[src/rtl/jtag_tap_if.sv]
// Serial-side signal bundle of the jtag_tap controller: device pins plus the
// strobes and data lines shared with the downstream SIB/TDR network.
interface jtag_tap_if #(
  parameter int IR_WIDTH = 4
);
  logic                tms;
  logic                tdi;
  logic                tdo;
  logic                tdo_en;
  logic                net_tdi;
  logic                net_tdo;
  logic                shift;
  logic                capture;
  logic                update;
  logic                tlr;
  logic [IR_WIDTH-1:0] ir;

  modport master (
    input  tms, tdi, net_tdo,
    output tdo, tdo_en, net_tdi, shift, capture, update, tlr, ir
  );

  modport slave (
    output tms, tdi, net_tdo,
    input  tdo, tdo_en, net_tdi, shift, capture, update, tlr, ir
  );
endinterface

[src/rtl/jtag_tap.sv]
// IEEE 1149.1 TAP controller with IDCODE/BYPASS DRs that fronts a SIB/TDR network.
// Optional USERCODE DR is built when JTAG_TAP_USERCODE_EN is defined.
module jtag_tap #(
  parameter int                  IR_WIDTH       = 4,
  parameter logic [31:0]         IDCODE         = 32'h1000_0001,
  parameter logic [IR_WIDTH-1:0] INSTR_IDCODE   = 4'b0001,
  parameter logic [IR_WIDTH-1:0] INSTR_NETWORK  = 4'b1000
`ifdef JTAG_TAP_USERCODE_EN
  ,
  parameter logic [31:0]         USERCODE       = 32'h0000_0000,
  parameter logic [IR_WIDTH-1:0] INSTR_USERCODE = 4'b0010
`endif
) (
  input  logic     tck,
  input  logic     trstb,
  jtag_tap_if.master bus
);

  localparam logic [IR_WIDTH-1:0] IR_CAPTURE = IR_WIDTH'(2'b01);

  typedef enum logic [3:0] {
    TLR      = 4'd0,
    RTI      = 4'd1,
    SEL_DR   = 4'd2,
    CAP_DR   = 4'd3,
    SHIFT_DR = 4'd4,
    EXIT1_DR = 4'd5,
    PAUSE_DR = 4'd6,
    EXIT2_DR = 4'd7,
    UPD_DR   = 4'd8,
    SEL_IR   = 4'd9,
    CAP_IR   = 4'd10,
    SHIFT_IR = 4'd11,
    EXIT1_IR = 4'd12,
    PAUSE_IR = 4'd13,
    EXIT2_IR = 4'd14,
    UPD_IR   = 4'd15
  } tap_state_t;

  typedef enum logic [1:0] {
    DR_BYPASS   = 2'd0,
    DR_IDCODE   = 2'd1,
    DR_NETWORK  = 2'd2,
    DR_USERCODE = 2'd3
  } dr_sel_t;

  tap_state_t          state_r;
  logic [IR_WIDTH-1:0] ir_r;
  logic [IR_WIDTH-1:0] ir_sr_r;
  logic [31:0]         idcode_sr_r;
  logic                bypass_r;
  logic                tdo_r;
  logic                tdo_en_r;
  logic                tdo_next_s;
  dr_sel_t             dr_sel_s;
`ifdef JTAG_TAP_USERCODE_EN
  logic [31:0]         usercode_sr_r;
`endif

  // TAP state machine, advanced by tms on rising tck
  always_ff @(posedge tck or negedge trstb) begin
    if (!trstb) begin
      state_r <= TLR;
    end else begin
      case (state_r)
        TLR:      state_r <= bus.tms ? TLR      : RTI;
        RTI:      state_r <= bus.tms ? SEL_DR   : RTI;
        SEL_DR:   state_r <= bus.tms ? SEL_IR   : CAP_DR;
        CAP_DR:   state_r <= bus.tms ? EXIT1_DR : SHIFT_DR;
        SHIFT_DR: state_r <= bus.tms ? EXIT1_DR : SHIFT_DR;
        EXIT1_DR: state_r <= bus.tms ? UPD_DR   : PAUSE_DR;
        PAUSE_DR: state_r <= bus.tms ? EXIT2_DR : PAUSE_DR;
        EXIT2_DR: state_r <= bus.tms ? UPD_DR   : SHIFT_DR;
        UPD_DR:   state_r <= bus.tms ? SEL_DR   : RTI;
        SEL_IR:   state_r <= bus.tms ? TLR      : CAP_IR;
        CAP_IR:   state_r <= bus.tms ? EXIT1_IR : SHIFT_IR;
        SHIFT_IR: state_r <= bus.tms ? EXIT1_IR : SHIFT_IR;
        EXIT1_IR: state_r <= bus.tms ? UPD_IR   : PAUSE_IR;
        PAUSE_IR: state_r <= bus.tms ? EXIT2_IR : PAUSE_IR;
        EXIT2_IR: state_r <= bus.tms ? UPD_IR   : SHIFT_IR;
        UPD_IR:   state_r <= bus.tms ? SEL_DR   : RTI;
        default:  state_r <= TLR;
      endcase
    end
  end

  // DR selection from the active instruction; unknown opcodes fall to BYPASS
  always_comb begin
    dr_sel_s = DR_BYPASS;
    if (ir_r == INSTR_IDCODE) begin
      dr_sel_s = DR_IDCODE;
    end else if (ir_r == INSTR_NETWORK) begin
      dr_sel_s = DR_NETWORK;
`ifdef JTAG_TAP_USERCODE_EN
    end else if (ir_r == INSTR_USERCODE) begin
      dr_sel_s = DR_USERCODE;
`endif
    end else begin
      dr_sel_s = DR_BYPASS;
    end
  end

  // Instruction and data shift registers on rising tck
  always_ff @(posedge tck or negedge trstb) begin
    if (!trstb) begin
      ir_r        <= INSTR_IDCODE;
      ir_sr_r     <= '0;
      idcode_sr_r <= 32'h0000_0000;
      bypass_r    <= 1'b0;
    end else begin
      if (state_r == TLR) begin
        ir_r <= INSTR_IDCODE;
      end else if (state_r == UPD_IR) begin
        ir_r <= ir_sr_r;
      end
      case (state_r)
        CAP_IR:   ir_sr_r <= IR_CAPTURE;
        SHIFT_IR: ir_sr_r <= {bus.tdi, ir_sr_r[IR_WIDTH-1:1]};
        default:  ir_sr_r <= ir_sr_r;
      endcase
      case (state_r)
        CAP_DR: begin
          if (dr_sel_s == DR_IDCODE) idcode_sr_r <= IDCODE;
          if (dr_sel_s == DR_BYPASS) bypass_r <= 1'b0;
        end
        SHIFT_DR: begin
          if (dr_sel_s == DR_IDCODE) idcode_sr_r <= {bus.tdi, idcode_sr_r[31:1]};
          if (dr_sel_s == DR_BYPASS) bypass_r <= bus.tdi;
        end
        default: begin
          idcode_sr_r <= idcode_sr_r;
          bypass_r    <= bypass_r;
        end
      endcase
    end
  end

`ifdef JTAG_TAP_USERCODE_EN
  // USERCODE data register, captured and shifted like IDCODE
  always_ff @(posedge tck or negedge trstb) begin
    if (!trstb) begin
      usercode_sr_r <= 32'h0000_0000;
    end else if (dr_sel_s == DR_USERCODE) begin
      case (state_r)
        CAP_DR:   usercode_sr_r <= USERCODE;
        SHIFT_DR: usercode_sr_r <= {bus.tdi, usercode_sr_r[31:1]};
        default:  usercode_sr_r <= usercode_sr_r;
      endcase
    end
  end
`endif

  // Serial output selection ahead of the falling-edge tdo flop
  always_comb begin
    tdo_next_s = 1'b0;
    case (state_r)
      SHIFT_IR: tdo_next_s = ir_sr_r[0];
      SHIFT_DR: begin
        case (dr_sel_s)
          DR_IDCODE:   tdo_next_s = idcode_sr_r[0];
          DR_NETWORK:  tdo_next_s = bus.net_tdo;
`ifdef JTAG_TAP_USERCODE_EN
          DR_USERCODE: tdo_next_s = usercode_sr_r[0];
`endif
          default:     tdo_next_s = bypass_r;
        endcase
      end
      default: tdo_next_s = 1'b0;
    endcase
  end

  // tdo and its enable change on falling tck so the host samples a stable bit
  always_ff @(negedge tck or negedge trstb) begin
    if (!trstb) begin
      tdo_r    <= 1'b0;
      tdo_en_r <= 1'b0;
    end else begin
      tdo_r    <= tdo_next_s;
      tdo_en_r <= (state_r == SHIFT_IR) || (state_r == SHIFT_DR);
    end
  end

  // Strobes decode straight from state so a trstb abort removes them at once
  assign bus.capture = (dr_sel_s == DR_NETWORK) && (state_r == CAP_DR);
  assign bus.shift   = (dr_sel_s == DR_NETWORK) && (state_r == SHIFT_DR);
  assign bus.update  = (dr_sel_s == DR_NETWORK) && (state_r == UPD_DR);
  assign bus.tlr     = (state_r == TLR);
  assign bus.ir      = ir_r;
  assign bus.net_tdi = bus.tdi;
  assign bus.tdo     = tdo_r;
  assign bus.tdo_en  = tdo_en_r;

endmodule

[src/flat_wrapper.sv]
// flat-port wrapper written by rule: the top's interface ports become plain ports
module jtag_tap_flat 
#(
  parameter int                  IR_WIDTH       = 4,
  parameter logic [31:0]         IDCODE         = 32'h1000_0001,
  parameter logic [IR_WIDTH-1:0] INSTR_IDCODE   = 4'b0001,
  parameter logic [IR_WIDTH-1:0] INSTR_NETWORK  = 4'b1000

)
  (tck, trstb, bus_tms, bus_tdi, bus_net_tdo, bus_tdo, bus_tdo_en, bus_net_tdi, bus_shift, bus_capture, bus_update, bus_tlr, bus_ir);
  jtag_tap_if #(.IR_WIDTH(IR_WIDTH)) bus_i ();
  input  logic tck;
  input  logic trstb;
  input wire logic [$bits(bus_i.tms)-1:0] bus_tms;
  input wire logic [$bits(bus_i.tdi)-1:0] bus_tdi;
  input wire logic [$bits(bus_i.net_tdo)-1:0] bus_net_tdo;
  output wire logic [$bits(bus_i.tdo)-1:0] bus_tdo;
  output wire logic [$bits(bus_i.tdo_en)-1:0] bus_tdo_en;
  output wire logic [$bits(bus_i.net_tdi)-1:0] bus_net_tdi;
  output wire logic [$bits(bus_i.shift)-1:0] bus_shift;
  output wire logic [$bits(bus_i.capture)-1:0] bus_capture;
  output wire logic [$bits(bus_i.update)-1:0] bus_update;
  output wire logic [$bits(bus_i.tlr)-1:0] bus_tlr;
  output wire logic [$bits(bus_i.ir)-1:0] bus_ir;
  assign bus_i.tms = bus_tms;
  assign bus_i.tdi = bus_tdi;
  assign bus_i.net_tdo = bus_net_tdo;
  assign bus_tdo = bus_i.tdo;
  assign bus_tdo_en = bus_i.tdo_en;
  assign bus_net_tdi = bus_i.net_tdi;
  assign bus_shift = bus_i.shift;
  assign bus_capture = bus_i.capture;
  assign bus_update = bus_i.update;
  assign bus_tlr = bus_i.tlr;
  assign bus_ir = bus_i.ir;
  jtag_tap #(.IR_WIDTH(IR_WIDTH), .IDCODE(IDCODE), .INSTR_IDCODE(INSTR_IDCODE), .INSTR_NETWORK(INSTR_NETWORK)) u_core (.tck(tck), .trstb(trstb), .bus(bus_i));
endmodule
[config.mk]
export PLATFORM = ihp-sg13g2
export DESIGN_NAME = jtag_tap_flat
export DESIGN_NICKNAME = d
export VERILOG_FILES = /design/src/rtl/jtag_tap_if.sv /design/src/rtl/jtag_tap.sv /design/src/flat_wrapper.sv
export SDC_FILE = /design/constraint.sdc
export NUM_CORES = 1
export LEC_CHECK = 0
export BUFFER_PORTS_ARGS = -buffer_cell sg13g2_buf_2
export CAP_MARGIN = 0
export CELL_PAD_IN_SITES_DETAIL_PLACEMENT = 1
export CELL_PAD_IN_SITES_GLOBAL_PLACEMENT = 2
export CORE_MARGIN = 17
export CORE_UTILIZATION = 39
export DETAILED_ROUTE_END_ITERATION = 12
export PLACE_DENSITY_LB_ADDON = 0.1
export SETUP_SLACK_MARGIN = 0.02
export SYNTH_ARGS = -nofsm -noshare
export SYNTH_HDL_FRONTEND = slang
export SYNTH_SLANG_ARGS = --single-unit
export TNS_END_PERCENT = 20
[constraint.sdc]
create_clock -name tck -period 1.5 [get_ports tck]
set_input_delay 0.3 -clock tck [delete_from_list [all_inputs] [get_ports tck]]
set_output_delay 0.3 -clock tck [all_outputs]
set_load 0.03 [all_outputs]
==> results.md, run 1 <==
* DRC viols at 0
* # fillers at 704
* Final instance area at 4560 sq um
* Routed wire length at 6860 um
* Antenna violations before repair at 0
* CTS Buf Count at 9
* Post-DRT Antenna Nets at 0
* CP peak stage delay at 0.19 ns
* Placed cells at 295
* Worst path cell trace: buf_8
* Synth area leaders: dfrbpq_1 (57%), o21ai_1 (9.2%), nand2_1 (7.7%)
* WP data required at 1.20 ns
* Antenna diodes at 0
* Cells after Synth at 258
* Nets at 312
* Sequential-to-total area share from yosys stat at 56.7%
* Mapped cell area at 4060 sq um
* Most frequent cell after synthesis: dfrbpq_1
* Hold WC Path Type: in2reg
* Crit path depth at 1
* Max-fanout violation count at 0
* Post-synth top area cell: dfrbpq_1
* First-pass GRT wire length at 11600 um
* Total grt overflow at 0
* Peak supply drop at 0.00659 V
* Post-CTS setup buffer count at 0
* Via count at 1784
* Max clock buf depth at 2
* FF-to-FF path depth at 4
* Clk slew on worst S/H paths at 0.05 ns
* Final max-slew violation count at 0
* First-pass DRT Iterations at 4
* Clk Latency, worst-skew pair at 0.24 ns
* Worst-margin pin slew at 0.379 ns
* Pre-CTS setup slack at -0.0739 ns
* DP Wirelength at 5120 um
* Fraction of layout cells with a size suffix above 1 at 11.2%
* Placeable Area at 10000 sq um
* Syn_area_per_cell at 15.7 sq um
* Final Wtd Congestion at 0.472
* Final setup vio count at 2
* IO Count at 16
* Worst path top cell family by delay: flip-flops
* Relative slew slack at 84.9%
* PortBufs at 15
* CP arrival at 1.25 ns
* Leak at 329 nW
* Post-synth net total at 263
* Die X at 136 um
* Area of the multi-input gates at 1390 sq um
* Synth warnings at 1
* Final Skew at 0.0108 ns
* Final std cells w/o fill at 312
* Synth Register Bits at 47
* Max-Cap Viols at 0
* CTS Sinks at 47
* Startpoint Class: flip-flop
* Final hold vios at 0
* Crit path buf inv count at 1
* RSZ-0062 raised after global routing: true
* CTS tree: built
* Starting Density at 40.6%
* DP Area at 4320 sq um
* PD cells at 858 nW/um^2
* Vias in the first global route at 1963
* Root Driver: buf_4
* Failing checks: setup timing
* Synth top area share at 56.7%
* GR Util All Layers at 5.68%
* Crit-path max FO at 1
* Rows at 26
* Register area at 2310 sq um
* Drt wl/cell at 22.0 um
* Synth cell types at 23
* Crit Path Class: reg2out
* Crit-path slowest cell: dfrbpq_2
* CP Capture Type: output port
* 1st-iter DRT viols at 117
* Hold Path Depth at 3
* Tap Count at 0
* Post-CTS Hold Fix Bufs at 0
* Outcome: complete, but fails checks
* Die Ht at 136 um
* Largest net degree at the start of global routing at 9
* Post-route setup slack at -0.0500 ns
* Pwr Total at 3.91 mW
* Vias per Instance at 5.72
* Post-synth top cells: dfrbpq_1 (47), nand2_1 (43), o21ai_1 (41)
* Most used DFF post-synth: dfrbpq_1
* Area Overhead vs Synth at 12.2%
* H-tree lvl count at 3
* Layout Utilization at 45.6%
* Die area at 18500 sq um
-- report_power, final --
part / switching (mW) / internal, mW
sequential: 0.115 / 2.08
clock: 0.299 / 0.272
combinational: 0.688 / 0.454
total: 1.10 / 2.81
-- cell type report --
| cell class | count | share of cell area [%] |
|---|---|---|
| clock buffers | 15 | 3.82 |
| clock inverters | 3 | 0.358 |
| inverters | 36 | 4.30 |
| multi-input cells | 157 | 30.5 |
| flip-flops and latches | 47 | 50.7 |
| repair buffers | 54 | 10.4 |
-- logic make-up after synthesis --
group / count (synthesis) / share of synthesized area, %
simple gates: 92 / 18.7
xor+xnor: 2 / 0.715
buf+inv: 54 / 9.38
compound gates: 63 / 14.5
flops: 47 / 56.7
-- registers in the layout (all words and copies together) (netlist names) --
register / count
u_core.idcode_sr_r: 32
u_core.bus.tdo: 1
u_core.bus.tdo_en: 1
u_core.bypass_r: 1
u_core.bus.ir: 4
u_core.ir_sr_r: 4
u_core.state_r: 4
-- stage by stage --
stage / setup TNS (ns) / hold WS, ns
floorplan: 0 / 0.263
global placement: -0.0619 / 0.267
detailed placement: -0.0739 / 0.273
CTS: -0.143 / 0.263
global route: -0.273 / 0.260
finish: -0.0974 / 0.271
-- cells in the final DEF (no fill, tap or decap), drive strengths merged --
cell type / Yosys / layout
nor4: 3 / 3
nand4: 1 / 1
inv: 37 / 39
nor2b: 7 / 7
and2: 2 / 2
nand2b: 8 / 8
nand3: 6 / 6
or4: 1 / 1
buf: 17 / 69
o21ai: 41 / 41
a22oi: 7 / 7
nor3: 6 / 6
a221oi: 1 / 1
a21oi: 14 / 14
dfrbpq: 47 / 47
nand2: 43 / 43
xnor2: 1 / 1
nor2: 12 / 12
or2: 3 / 3
xor2: 1 / 1
-- repair_timing --
item                                    4_1_cts  5_1_grt
pin swaps                                     1        0
endpoints found under the setup margin        3       18
gates resized for setup                       7        2
-- final timing paths --
kind | start | end | slack (ns)
max in group asynchronous | trstb | u_core.idcode_sr_r[11]$_DFFE_PN0P_ | 0.43
min | bus_tdi | u_core.idcode_sr_r[31]$_DFFE_PN0P_ | 0.27
min reg2reg | u_core.idcode_sr_r[13]$_DFFE_PN0P_ | u_core.idcode_sr_r[12]$_DFFE_PN0P_ | 0.28
min in group asynchronous | trstb | u_core.state_r[1]$_DFF_PN0_ | 0.29
max reg2reg | u_core.bus.ir[0]$_DFFE_PN1P_ | u_core.bus.tdo$_DFF_NN0_ | 0
max | u_core.bus.tdo$_DFF_NN0_ | bus_tdo | -0.05
-- per-layer routing --
layer	routed length (um)	share of wire [%]	global-route usage, %
Metal4	67	0.98	0
Metal3	2970	43	8.75
Metal2	3820	56	14.6
Metal5	0	0	0
Note: power is estimated with default switching activity, not from simulation.
==> run 2: changes to the inputs <==
--- a/config.mk
+++ b/config.mk
@@ -13,6 +13,7 @@
 export CORE_UTILIZATION = 39
 export DETAILED_ROUTE_END_ITERATION = 12
 export PLACE_DENSITY_LB_ADDON = 0.1
+export REMOVE_ABC_BUFFERS = 1
 export SETUP_SLACK_MARGIN = 0.02
 export SYNTH_ARGS = -nofsm -noshare
 export SYNTH_HDL_FRONTEND = slang
==> results.md, run 2 (synthesis gave the netlist of run 1 again) <==
* Final setup vio count at 2
* First-pass GRT wire length at 11600 um
* CTS Sinks at 47
* Drt wl/cell at 22.3 um
* Outcome: complete, but fails checks
* CTS tree: built
* Max-Cap Viols at 0
* First-pass DRT Iterations at 4
* Post-DRT Antenna Nets at 0
* Final std cells w/o fill at 303
* Sequential share of power at 56.8%
* Die area at 18500 sq um
* Max clock buf depth at 2
* Vias per Instance at 5.70
* Crit-path slowest cell: dfrbpq_2
* Startpoint Class: flip-flop
* DRC viols at 0
* Final hold vios at 0
* WL Metal2 at 4000 um
* Most frequent cells in the layout: nand2_1 (43), dfrbpq_1 (43), o21ai_1 (41), inv_1 (39), buf_1 (27)
* Nets at 308
* Crit path from: u_core.bus.tdo$_DFF_NN0_
* IO Count at 16
* Total grt overflow at 0
* Relative slew slack at 90.6%
* Switching Power at 1.08 mW
* PD cells at 858 nW/um^2
* Antenna violations before repair at 0
* Area Overhead vs Synth at 10.9%
* WP data required at 1.20 ns
* Clk Latency, worst-skew pair at 0.23 ns
* Fraction of layout cells with a size suffix above 1 at 12.9%
* Die Ht at 136 um
* H-tree lvl count at 3
* Post-route setup slack at -0.0498 ns
* Root Driver: buf_4
* Sw Ratio at 27.9%
* CP arrival at 1.25 ns
* Placeable Area at 10000 sq um
* Number of flip-flops in the largest register at 32
* 1st-iter DRT viols at 88
* Metal3 wire length at 2720 um
* Clk slew on worst S/H paths at 0.04 ns
* Final Skew at 0.00717 ns
* Via count at 1728
* Vias in the first global route at 1956
* CP Capture Type: output port
* Top reg by flops: u_core.idcode_sr_r
* Pre-CTS setup slack at -0.0594 ns
* Clock power share at 13.2%
* Max-fanout violation count at 0
* Worst path top cell family by delay: flip-flops
* Failing checks: setup timing
* CP peak stage delay at 0.20 ns
* RR Startpoint: u_core.bus.ir[0]$_DFFE_PN1P_
* Hold WC Path Type: in2reg
* Metal4 wire len at 52 um
* Min-delay src: bus_tdi
* Post-CTS Hold Fix Bufs at 0
* Rows at 26
* Final max-slew violation count at 0
* Final Wtd Congestion at 0.453
* Worst path cell trace: buf_8
* Antenna diodes at 0
* Largest net degree at the start of global routing at 9
* Tap Count at 0
* GR Util All Layers at 5.62%
* DP Wirelength at 5120 um
* R2R Setup Slk at 0.03 ns
* Crit-path max FO at 1
* Peak supply drop at 0.00798 V
* RSZ-0062 raised after global routing: true
* Crit path buf inv count at 1
* Worst-margin pin slew at 0.235 ns
* Placed cells at 291
* PortBufs at 15
* Starting Density at 40.6%
* Die X at 136 um
* CTS Buf Count at 9
* Routed wire length at 6770 um
* P_int at 2.79 mW
* Comb pwr share at 29.9%
* Crit Path Class: reg2out
* Leak at 334 nW
[run 2: path summary, 6_finish.rpt]
kind,to,cells after the start
setup reg to reg,u_core.bus.tdo$_DFF_NN0_,4
setup / recovery,bus_tdo,1
hold reg to reg,u_core.idcode_sr_r[25]$_DFFE_PN0P_,2
hold / removal,u_core.idcode_sr_r[31]$_DFFE_PN0P_,3
min in group asynchronous,u_core.state_r[0]$_DFF_PN0_,2
max in group asynchronous,u_core.bus.tdo$_DFF_NN0_,1
[run 2: final cells by class]
class | count | area [sq um]
repair buffers | 50 | 464
multi-input cells | 157 | 1380
flip-flops and latches | 47 | 2310
inverters | 36 | 196
clock buffers | 10 | 138
clock inverters | 3 | 16.3
fillers | 712 | 5500
[run 2: worst min-delay path: cells and delay by family]
| kind | cells | cell delay (ns) |
|---|---|---|
| AO/OA/AOI/OAI | 1 | 0.04 |
| buffers and inverters | 1 | 0.08 |
| AND/OR/NAND/NOR | 1 | 0.04 |
[run 2: through the flow]
stage / util (%) / area [sq um] / total power, mW / setup TNS, ns / hold WS [ns]
floorplan: - / 3880 / 2.87 / -3.44 / 0.263
global placement: 43.1 / 4310 / 3.33 / -0.0643 / 0.270
detailed placement: 43.1 / 4310 / 3.36 / -0.0594 / 0.274
CTS: 45.0 / 4500 / 3.91 / -0.127 / 0.259
global route: 45.0 / 4510 / 4.12 / -0.227 / 0.250
finish: 45.0 / 4510 / 3.87 / -0.0882 / 0.265
[run 2: layer usage]
| metal | share of wire, % | track usage (%) |
|---|---|---|
| Metal2 | 59 | 15.2 |
| Metal3 | 40 | 8.12 |
| Metal4 | 0.77 | 0 |
| Metal5 | 0 | 0 |
[run 2: what timing repair did]
item | in CTS | in global routing
resized for setup | 8 | 2
endpoints found under the setup margin | 3 | 6
cloned | 0 | 0
setup buffers | 0 | 0
pin swaps | 1 | 0
[run 2: power by group through the flow]
stage | clock (mW) | sequential, mW | combinational [mW]
after global routing | 0.589 | 2.22 | 1.31
final | 0.512 | 2.20 | 1.16
after floorplan | 0.00791 | 2.29 | 0.563
after detailed placement | 0.00791 | 2.21 | 1.14
after CTS | 0.534 | 2.20 | 1.17
after global placement | 0.00791 | 2.21 | 1.12
==> run 3: changes to the inputs <==
==> constraint.sdc (replaced) <==
create_clock -name tck -period 1.6 [get_ports tck]
set_input_delay 0.32 -clock tck [delete_from_list [all_inputs] [get_ports tck]]
set_output_delay 0.32 -clock tck [all_outputs]
set_load 0.03 [all_outputs]
==> results.md, run 3 (synthesis gave the netlist of run 1 again) <==
* Outcome: complete, but fails checks
* Failing checks: setup timing
* Die X at 136 um
* CP arrival at 1.30 ns
* CP Capture Type: output port
* Clk Latency, worst-skew pair at 0.24 ns
* Hold WC Path Type: in2reg
* IO Count at 16
* GR Util All Layers at 5.72%
* Largest net degree at the start of global routing at 9
* Leak at 332 nW
* Post-CTS Hold Fix Bufs at 0
* Area Overhead vs Synth at 11.0%
* Sum of negative setup slack at -0.0402 ns
* Metal3 wire length at 2750 um
* Max-fanout violation count at 0
* Pre-CTS setup slack at -0.0282 ns
* Number of flip-flops in the largest register at 32
* Top reg by flops: u_core.idcode_sr_r
* Die area at 18500 sq um
* # fillers at 714
* DRC viols at 0
* Antenna violations before repair at 0
* First-pass DRT Iterations at 4
* Highest Signal Layer: Metal4
* H-tree lvl count at 3
* Area of the multi-input gates at 1390 sq um
* Routed wire length at 6910 um
* Register area at 2310 sq um
* Worst path cell trace: buf_8
* DP Wirelength at 5080 um
* Post-DRT Antenna Nets at 0
* Crit path depth at 1
* FF-to-FF path depth at 4
* 1st-iter DRT viols at 112
* Vias per Instance at 5.76
* CP peak stage delay at 0.19 ns
* PortBufs at 15
* Crit-path max FO at 1
* Max-Cap Viols at 0
* Rows at 26
* Startpoint Class: flip-flop
* Crit path buf inv count at 1
* PD cells at 803 nW/um^2
* Worst-margin pin slew at 0.239 ns
* Relative slew slack at 90.5%
* RSZ-0062 raised after global routing: true
* Die Ht at 136 um
* Hold_ws at 0.283 ns
* Final Wtd Congestion at 0.454
* Crit-path slowest cell: dfrbpq_2
* WP data required at 1.28 ns
* Final max-slew violation count at 0
* Post-route setup slack at -0.0213 ns
* Layout Utilization at 45.1%
* Placeable Area at 10000 sq um
* Final Skew at 0.0113 ns
* Drt wl/cell at 22.7 um
* Antenna diodes at 0
* Max clock buf depth at 2
* Total grt overflow at 0
* Final hold vios at 0
* CTS Sinks at 47
* Root Driver: buf_4
* Final setup vio count at 2
* Starting Density at 40.6%
* Crit Path Class: reg2out
* Most frequent cells in the layout: nand2_1 (43), dfrbpq_1 (43), o21ai_1 (41), inv_1 (39), buf_1 (33)
* Metal4 wire len at 66 um
* Hold Path Depth at 3
* Clk slew on worst S/H paths at 0.05 ns
* Fraction of layout cells with a size suffix above 1 at 11.8%
* Vias in the first global route at 1922
* Tap Count at 0
* Peak supply drop at 0.00605 V
* Nets at 309
* CTS Buf Count at 9
* Worst path top cell family by delay: flip-flops
* Via count at 1756
* CTS tree: built
* First-pass GRT wire length at 11700 um
* WL Metal2 at 4100 um
[run 3: changes by cell type in the layout (fill, tap and decap cells not counted), sizes merged]
cell	before	now
buf	60	62
[run 3: worst paths after layout]
path / start / endpoint / slack, ns
max: u_core.bus.tdo$_DFF_NN0_ / bus_tdo / -0.02
min: bus_tdi / u_core.bypass_r$_DFFE_PN0P_ / 0.28
max in group asynchronous: trstb / u_core.bus.tdo_en$_DFF_NN0_ / 0.44
min in group asynchronous: trstb / u_core.bus.ir[0]$_DFFE_PN1P_ / 0.33
max reg2reg: u_core.bus.ir[1]$_DFFE_PN0P_ / u_core.bus.tdo$_DFF_NN0_ / 0.07
min reg2reg: u_core.idcode_sr_r[14]$_DFFE_PN0P_ / u_core.idcode_sr_r[13]$_DFFE_PN0P_ / 0.28
[run 3: repair_timing]
action	CTS	global route
resized for setup	6	4
endpoints found under the setup margin	2	4
gates cloned	0	0
setup buffers	0	0
[run 3: power breakdown]
part	switching (mW)	total, mW	internal (mW)
clock	0.273	0.500	0.227
sequential	0.107	2.06	1.95
combinational	0.643	1.06	0.421
total	1.02	3.62	2.60
[run 3: worst min-delay path, stage by stage]
cell,delay (ns)
buf_2,0.08
nand4_1,0.04
o21ai_1,0.04
[run 3: layout make-up]
class	instances	area share, %
Inverter	36	4.35
Multi-Input combinational cell	157	30.9
Sequential cell	47	51.2
Clock inverter	3	0.362
Timing Repair Buffer	51	9.98
Clock buffer	11	3.22
[run 3: per-layer routing]
metal	global-route usage, %	vias up
Metal4	0	0
Metal5	0	-
Metal1	-	963
Metal2	15.9	786
Metal3	7.90	7
[run 3: per-stage QoR]
stage / area (sq um) / total power [mW] / cells
after CTS: 4490 / 3.65 / 305
after global routing: 4510 / 3.85 / 305
after detailed placement: 4300 / 3.12 / 292
final: 4510 / 3.62 / 305
after floorplan: 3880 / 2.69 / 241
after global placement: 4300 / 3.10 / 292
